## config.mk

```make
export PLATFORM = ihp-sg13g2
export DESIGN_NAME = sreg_rotate_ctrl
export DESIGN_NICKNAME = d
export VERILOG_FILES = /design/src/rtl/sreg_rotate_ctrl.sv
export SDC_FILE = /design/constraint.sdc
export NUM_CORES = 1
export LEC_CHECK = 0
export BUFFER_PORTS_ARGS = -buffer_cell sg13g2_buf_2
export CORE_AREA = 25 25 91 94
export DETAILED_ROUTE_END_ITERATION = 8
export DIE_AREA = 0 0 116 119
export PLACE_DENSITY = 0.79
export REMOVE_ABC_BUFFERS = 1
export SYNTH_ARGS = -nofsm -noshare
export SYNTH_HDL_FRONTEND = slang
export SYNTH_SLANG_ARGS = --single-unit
```

## constraint.sdc

```tcl
create_clock -name sys_clk -period 0.9 [get_ports sys_clk]
set_input_delay 0.18 -clock sys_clk [delete_from_list [all_inputs] [get_ports sys_clk]]
set_output_delay 0.18 -clock sys_clk [all_outputs]
set_load 0.01 [all_outputs]
```

## src/rtl/sreg_rotate_ctrl.sv

```systemverilog
// Command sequencer that drives an N-bit load/rotate shift register through one rotate job at a time.
// Optional SREG_ROTATE_CTRL_SHORTEST_EN: rotate the short way round (min(amt, N-amt) cycles).
module sreg_rotate_ctrl #(
   parameter int N = 8
) (
   input  logic                   sys_clk,
   input  logic                   sys_rst_n,
   input  logic                   cmd_valid,
   output logic                   cmd_ready,
   input  logic                   cmd_dir,
   input  logic [$clog2(N)-1:0]   cmd_amt,
   input  logic [N-1:0]           cmd_data,
   output logic                   rot_load,
   output logic [1:0]             rot_en,
   output logic [N-1:0]           rot_d,
   input  logic [N-1:0]           rot_q,
   output logic                   res_valid,
   input  logic                   res_ready,
   output logic [N-1:0]           res_data,
   output logic                   busy
);

   localparam int AW = $clog2(N);

   typedef enum logic [2:0] {
      IDLE,
      LOAD,
      SHIFT,
      CAPTURE,
      RESP
   } state_t;

   state_t          state;
   logic [N-1:0]    data_q;
   logic            dir_q;
   logic [AW-1:0]   count;

   logic            acc_dir;
   logic [AW-1:0]   acc_cnt;

`ifdef SREG_ROTATE_CTRL_SHORTEST_EN
   // Rotating by amt one way equals rotating by N-amt the other way.
   always_comb begin
      acc_dir = cmd_dir;
      acc_cnt = cmd_amt;
      if (int'(cmd_amt) > N / 2) begin
         acc_dir = ~cmd_dir;
         acc_cnt = AW'(N - int'(cmd_amt));
      end
   end
`else
   assign acc_dir = cmd_dir;
   assign acc_cnt = cmd_amt;
`endif

   always_ff @(posedge sys_clk or negedge sys_rst_n) begin
      if (!sys_rst_n) begin
         state     <= IDLE;
         data_q    <= '0;
         dir_q     <= 1'b0;
         count     <= '0;
         res_valid <= 1'b0;
         res_data  <= '0;
      end else begin
         case (state)
            IDLE: begin
               if (cmd_valid) begin
                  data_q <= cmd_data;
                  dir_q  <= acc_dir;
                  count  <= acc_cnt;
                  state  <= LOAD;
               end
            end
            LOAD: begin
               state <= (count != '0) ? SHIFT : CAPTURE;
            end
            SHIFT: begin
               // count holds the rotates still to issue, including this cycle's
               count <= count - AW'(1);
               if (count == AW'(1)) begin
                  state <= CAPTURE;
               end
            end
            CAPTURE: begin
               res_data  <= rot_q;
               res_valid <= 1'b1;
               state     <= RESP;
            end
            RESP: begin
               if (res_ready) begin
                  res_valid <= 1'b0;
                  state     <= IDLE;
               end
            end
            default: begin
               state <= IDLE;
            end
         endcase
      end
   end

   // Rotator controls are pure state decodes so reset forces them quiet immediately.
   assign cmd_ready = (state == IDLE);
   assign busy      = (state != IDLE);
   assign rot_load  = (state == LOAD);
   assign rot_d     = (state == LOAD) ? data_q : '0;
   assign rot_en    = (state == SHIFT) ? (dir_q ? 2'b10 : 2'b01) : 2'b00;

endmodule
```

* After elaboration in Yosys (flattened, before gate mapping)
Cells that the tools add are included.
** Storage, ports and cells
- Register bits :: 24
- Bits of input ports :: 24
** Operators by class
- $add $sub $neg :: 1
- Eq/ne operators :: 8
- Multiplexer cells :: 12
- Reductions and logical operators :: 9
** Operator list (number)
- case mux 3 bit (5 select lines) :: 1
- two-way mux 3 bit :: 4
- two-way mux 8 bit :: 1
- == test 3 x 1 -> 1 bit (second input constant) :: 2
- == test 3 x 2 -> 1 bit (second input constant) :: 2
- inequality test 2 bit (second input constant) :: 3
- case mux 3 bit (2 select lines) :: 1
- AND reduction 2 bit :: 3
- nonzero test 3 bit :: 2
- two-way mux 2 bit :: 2
- nonzero test 2 bit :: 2
- == test 3 bit (second input constant) :: 1
- zero test 3 bit :: 1
- AND reduction 3 bit :: 1
- subtractor 3 x 1 -> 3 bit (second input constant) :: 1
- two-way mux 1 bit :: 2
- case mux 1 bit (2 select lines) :: 1

* Longest topological paths before layout
Gate-level depths: netlist of the first run.
- Depth in word-level cells :: 3
- Mapped depth :: 6
- Gate-level depth less buffers :: 4

* Least setup slack after synthesis of the first run
Ideal clock, no wire load.
- Kind :: register -> output
- Start :: register state[1]
- End :: output rot_d[0]
- Arrival :: 671 ps
- Data required time :: 720 ps
- Slack :: 49 ps
- Cell stages (with the launch flop) :: 6
- Path buffers :: 2
- Cell sequence :: dfrbpq_1 > buf_16 > inv_2 > and3_1 > buf_4 > and2_1
** On the way
- Cells in the longest elaborated chain, start to end :: 2
** Ends and longest elaborated chain
- from (decl) :: RTL line 33 : state_t state;
- from (signal assigned) :: RTL line 75 : state <= (count != '0) ? SHIFT : CAPTURE;
- == test 3 x 1 -> 1 bit
- net rot_load :: RTL line 13 : output logic rot_load,
- two-way mux 8 bit :: RTL line 106 : assign rot_d = (state == LOAD) ? data_q : '0;
- to (decl) :: RTL line 15 : output logic [N-1:0] rot_d,
The timed path passes the listed nets, and every way through them passes these cells.

* Worst setup path after layout of the first run
- Start :: register state[2]
- End :: output rot_d[6]
** On the way
- Cells in the longest elaborated chain, start to end :: 2
** Ends and longest elaborated chain (RTL line)
- == test 3 x 1 -> 1 bit :: 106
- two-way mux 8 bit :: 106
No other way between the ends.

==> results of run 1 <==
[how the worst max path moves through the flow]
stage	end	slack, ns	cells past startpoint
after floorplan	res_data[0]$_DFFE_PN0P_	-0.02	2
after global placement	rot_en[1]	0.005	5
after detailed placement	rot_en[1]	-0.02	5
after CTS	rot_en[1]	-0.20	5
after global routing	rot_d[6]	-0.27	5
final	rot_d[6]	-0.19	5
[cells by family after synthesis]
logic type | synth area share
AO/OA/AOI/OAI | 0.04735
XOR/XNOR | 0.007018
buffers and inverters | 0.05351
flip-flops | 0.5684
multiplexers | 0.1491
AND/OR/NAND/NOR | 0.1746
[Yosys cell counts, drive strengths merged, types with 2 or more instances]
cell type  count  area [um2]
o21ai          3       27.22
nor3           3       34.47
buf            4       92.53
nand3          3       27.22
or2            2       19.96
and2           9       81.65
nor2           8       58.06
inv            3       18.14
a21oi          5       45.36
nor2b          3       27.22
nand3b         3       38.10
nand2b         2       18.14
mux2          17       308.4
dfrbpq        24        1176
nand2          2       18.14
[metrics by stage]
stage | util | std cells | power (mW) | TNS [ns] | area [um2]
floorplan | - | 93 | 3.209 | -0.1553 | 1976
global placement | 0.6012 | 152 | 3.860 | 0 | 2522
detailed placement | 0.6012 | 152 | 3.930 | -0.02446 | 2522
CTS | 0.6371 | 165 | 4.418 | -2.595 | 2673
global route | 0.6596 | 170 | 4.816 | -4.902 | 2767
finish | 0.6596 | 170 | 4.544 | -3.113 | 2767
[sequential cells by signal (all words and copies together) (netlist names)]
| name | cells |
|---|---|
| count | 3 |
| data_q | 8 |
| dir_q | 1 |
| res_data | 8 |
| res_valid | 1 |
| state | 3 |
[critical path: stages, from the launching register on]
cell      delay [ns]
dfrbpq_2        0.22
inv_2           0.04
and3_2          0.17
buf_8           0.10
and2_1          0.09
buf_2           0.09
[cells in the final DEF (no fill, tap or decap), types with 2 or more instances in the layout]
master,netlist,layout
inv_2,1,2
a21oi_1,5,5
nand3b_1,3,3
dfrbpq_1,24,21
mux2_1,17,17
dfrbpq_2,0,3
buf_2,1,55
buf_1,0,15
buf_8,1,7
nand3_1,3,3
nor3_2,1,2
nand2b_1,2,2
o21ai_1,3,3
nor2_1,8,7
and2_1,9,9
nor2b_1,3,3
[cell type report]
| cell class | instances | area, um2 |
|---|---|---|
| fill | 204 | 1428 |
| multi-input combinational | 66 | 792.9 |
| clock buffer | 5 | 45.36 |
| sequential | 24 | 1181 |
| timing repair buffer | 72 | 727.6 |
| inverter | 3 | 19.96 |
[layer usage]
metal	vias up	track usage	share of wire
Metal4	0	0	0.013
Metal1	500	-	-
Metal2	442	0.1213	0.56
Metal5	-	0	0
Metal3	19	0.07317	0.42
[power breakdown]
| group | switching [mW] | total, mW | internal [mW] |
|---|---|---|---|
| combinational | 0.767 | 1.83 | 1.07 |
| sequential | 0.218 | 2.38 | 2.17 |
| clock | 0.213 | 0.325 | 0.111 |
[repair_timing]
action                     in CTS  in global routing
gates resized for setup        11                  7
setup buffers                   8                  5
setup endpoints to repair      24                 33
pin swaps                       5                  4
==> out/results.ini, run 1 <==
[floorplanning]
coreArea_um2=4195
row_count=17
die-height_um=119
initial_core_util=0.4931
die_area_um2=13800
dieWidth_um=116
num_io_pins=46
tap_cells=0

[worst_setup_path]
cp-end-kind=primary output
reg2reg_depth=6
cp.required_ns=0.72
reg2reg_to=count[1]$_DFFE_PN0P_
r2r-start=state[2]$_DFFE_PN0P_
critPathLaunchType=register
critPathKind=reg -> out
regToRegSetupSlack_ns=-0.15
startpoint=state[2]$_DFFE_PN0P_
critical_path_arrival_ns=0.91
cp_max_fo=8

[global_routing]
grt_pass1_wl_um=6962
antenna_found_initial=0
grt_pass1_vias=976
grt_max_degree=9
overflow=0
grt_usage=0.04708

[yosys]
synthCells=97
ys_types=28
synthesis.area_um2=2068
ys_warn_count=1
synth-main-ff-cell=dfrbpq_1
syn_area_per_cell_um2=21.32
ys_seq_area_frac=0.5684
ys_ff_latch=24

[clocking]
cts-hold-fix-buffers=0
cts_tree=done
cts_sinks=24
cts_buffers=5
htreeDepth=2
root_buffer=buf_2
clkLatencyLatePin_ns=0.21
cts_max_path_buffers=2
clkSlewWorstSetupHoldPaths_ns=0.07

[timing]
slew_violations=0
tightest_slew_ns=0.2403
post-route-period-util=1.216
whs_ns=0.1655
maxSlewHeadroom=0.9042
rsz0062_at_grt=true
period_minus_slack_ns=1.094
finalSetupViolCount=25
fmax_mhz=914.1
setup_slack_ns=-0.1940
finalClockSkew_ns=0.01097
hold_viol_final=0
fanout_violations=0

[run]
cap_violations=0

[detailed_routing]
wl_metal3_um=2013
wire_per_inst_um=27.92
vias=961
drc=0
firstDrtPassIters=4
routed_wirelength_um=4747
via_per_inst=5.653
route.metal4.wl_um=64
metal2_length_um=2669
drtIter0Drc=88
ant_nets=0

[cells_and_area]
drive_gt1_frac=0.4294
syn_to_final_growth_pct=33.77
nets=196
n_antenna_cell=0

[worst_hold_path]
whs_endpoint=res_data[6]$_DFFE_PN0P_
min_from=rot_q[6]
min_path_cells=2
min_path_type=in -> reg

[power_and_ir_drop]
ir_drop_mv=13.43
leakagePower_nw=110.4
power-per-cell-area_nw_per_um2=1642

[placed_design]
gp_congestion=0.5675
dpl.hpwl_um=3732
pre_cts_ws_ns=-0.02446
portBuffers=45

[run_status]
status=finished with violations
violations=negative setup slack

(Power assumes the default switching activity.)
==> inputs of run 2 (changes only) <==
GPL_TIMING_DRIVEN = 0   (was unset)
==> out/results.ini, run 2 (synthesized netlist as in run 1, its figures left out) <==
[worst_setup_path]
critical_path_arrival_ns=0.85
reg2reg_to=data_q[2]$_DFFE_PN0P_
cp_max_fo=8
cp.required_ns=0.72
critPathLaunchType=register
reg2reg_depth=6
regToRegSetupSlack_ns=-0.09
r2r-start=state[1]$_DFFE_PN0P_
critPathKind=reg -> out
cp-end-kind=primary output

[power_and_ir_drop]
swShare=0.2652
ir_drop_mv=14.38
leakagePower_nw=111.9
p_int_mw=3.208
power-per-cell-area_nw_per_um2=1634
p_seq_frac=0.545
p_comb_frac=0.381
p_clk_frac=0.074
p_sw_mw=1.158

[cells_and_area]
n_antenna_cell=0
final_cell_mix=55 x buf_2, 21 x dfrbpq_1, 17 x mux2_1, 15 x buf_1, 9 x and2_1
final_common_cell=buf_2
final_util=0.6371
top_regs=data_q (8), res_data (8)
drive_gt1_frac=0.4217
fin_cells=166
syn_to_final_growth_pct=29.21
fillCellCount=225
fin_area_um2=2673
nets=192

[timing]
slew_violations=0
fmax_mhz=967.4
finalSetupViolCount=23
hold_viol_final=0
setup_slack_ns=-0.1338
tightest_slew_ns=0.2386
tns_ns=-2.231
fanout_violations=0
period_minus_slack_ns=1.034
finalClockSkew_ns=0.008914
post-route-period-util=1.149
rsz0062_at_grt=true
maxSlewHeadroom=0.9048

[detailed_routing]
drc=0
routed_wirelength_um=4697
vias=920
firstDrtPassIters=4
ant_nets=0
wire_per_inst_um=28.30
drtIter0Drc=74
via_per_inst=5.542

[global_routing]
grt_pass1_vias=1000
grt_usage=0.04795
grt_max_degree=9
overflow=0
grt_pass1_wl_um=7120
antenna_found_initial=0

[placed_design]
placed_cells=146
dpl.hpwl_um=3705
placed_cell_area_um2=2442
portBuffers=45
gp_congestion=0.5575

[clocking]
cts_sinks=24
cts_tree=done
cts-hold-fix-buffers=0
clkSlewWorstSetupHoldPaths_ns=0.07
root_buffer=buf_2
clkLatencyLatePin_ns=0.20
cts_max_path_buffers=2
cts_buffers=5
htreeDepth=2

[floorplanning]
die-height_um=119
coreArea_um2=4195
die_area_um2=13800
tap_cells=0
dieWidth_um=116
num_io_pins=46
initial_core_util=0.4931
row_count=17

[worst_hold_path]
min_path_type=in -> reg
min_from=cmd_data[3]
whs_endpoint=data_q[3]$_DFFE_PN0P_
min_path_cells=2

[run_status]
status=finished with violations
violations=negative setup slack

[run]
cap_violations=0

## run 2: cell count changes in the layout (fill, tap and decap cells not counted)
| cell | previous run | this run |
|---|---|---|
| or2_2 | 1 | 2 |
| or2_1 | 1 | 0 |
| inv_4 | 0 | 2 |
| inv_2 | 2 | 0 |
| buf_4 | 0 | 1 |
| buf_8 | 7 | 2 |
## run 2: worst max path at each step
stage	start	to	cells after the start
after global routing	state[1]$_DFFE_PN0P_	rot_d[6]	5
after detailed placement	state[1]$_DFFE_PN0P_	data_q[2]$_DFFE_PN0P_	5
after global placement	state[1]$_DFFE_PN0P_	res_data[5]$_DFFE_PN0P_	2
after CTS	state[2]$_DFFE_PN0P_	rot_d[6]	5
after floorplan	state[1]$_DFFE_PN0P_	res_data[0]$_DFFE_PN0P_	2
final	state[1]$_DFFE_PN0P_	rot_d[6]	5
## run 2: cell type report
class | instances | area, um2 | area share
inverters | 3 | 27.22 | 0.01018
repair buffers | 68 | 624.2 | 0.2335
flip-flops and latches | 24 | 1181 | 0.4420
multi-input cells | 66 | 794.7 | 0.2974
clock buffers | 5 | 45.36 | 0.01697
## run 2: what timing repair did
| action | in CTS | in global routing |
|---|---|---|
| setup buffers | 12 | 4 |
| pin swaps | 4 | 4 |
| endpoints found under the setup margin | 32 | 33 |
| gates resized for setup | 19 | 4 |
## run 2: power by group through the flow
| stage | Combinational [mW] | Clock (mW) | Sequential (mW) |
|---|---|---|---|
| 6_report | 1.66 | 0.323 | 2.38 |
| 5_1_grt | 1.83 | 0.380 | 2.43 |
| 4_1_cts | 1.62 | 0.332 | 2.38 |
| 3_5_place_dp | 1.41 | 0 | 2.41 |
| 3_3_place_gp | 1.30 | 0 | 2.40 |
| 2_1_floorplan | 0.803 | 0 | 2.41 |
## run 2: worst max-delay path: stages, from the launching register on
cell and delay, ns:
dfrbpq_2 0.21, inv_4 0.03, and3_2 0.15, buf_8 0.09
and2_1 0.09, buf_2 0.08
## run 2: metal layers
metal | global-route usage | wire [um] | share of wire
Metal2 | 0.1240 | 2619 | 0.56
Metal3 | 0.07419 | 2059 | 0.44
Metal4 | 0 | 18 | 0.0038
Metal5 | 0 | 0 | 0
## run 2: metrics by stage
stage / hold slack [ns] / setup slack (ns) / total power, mW
global placement: 0.2835 / -0.1502 / 3.705
floorplan: 0.2770 / -0.01941 / 3.209
detailed placement: 0.3085 / -0.2126 / 3.819
finish: 0.1607 / -0.1338 / 4.366
CTS: 0.1582 / -0.1426 / 4.337
global route: 0.1354 / -0.2036 / 4.640
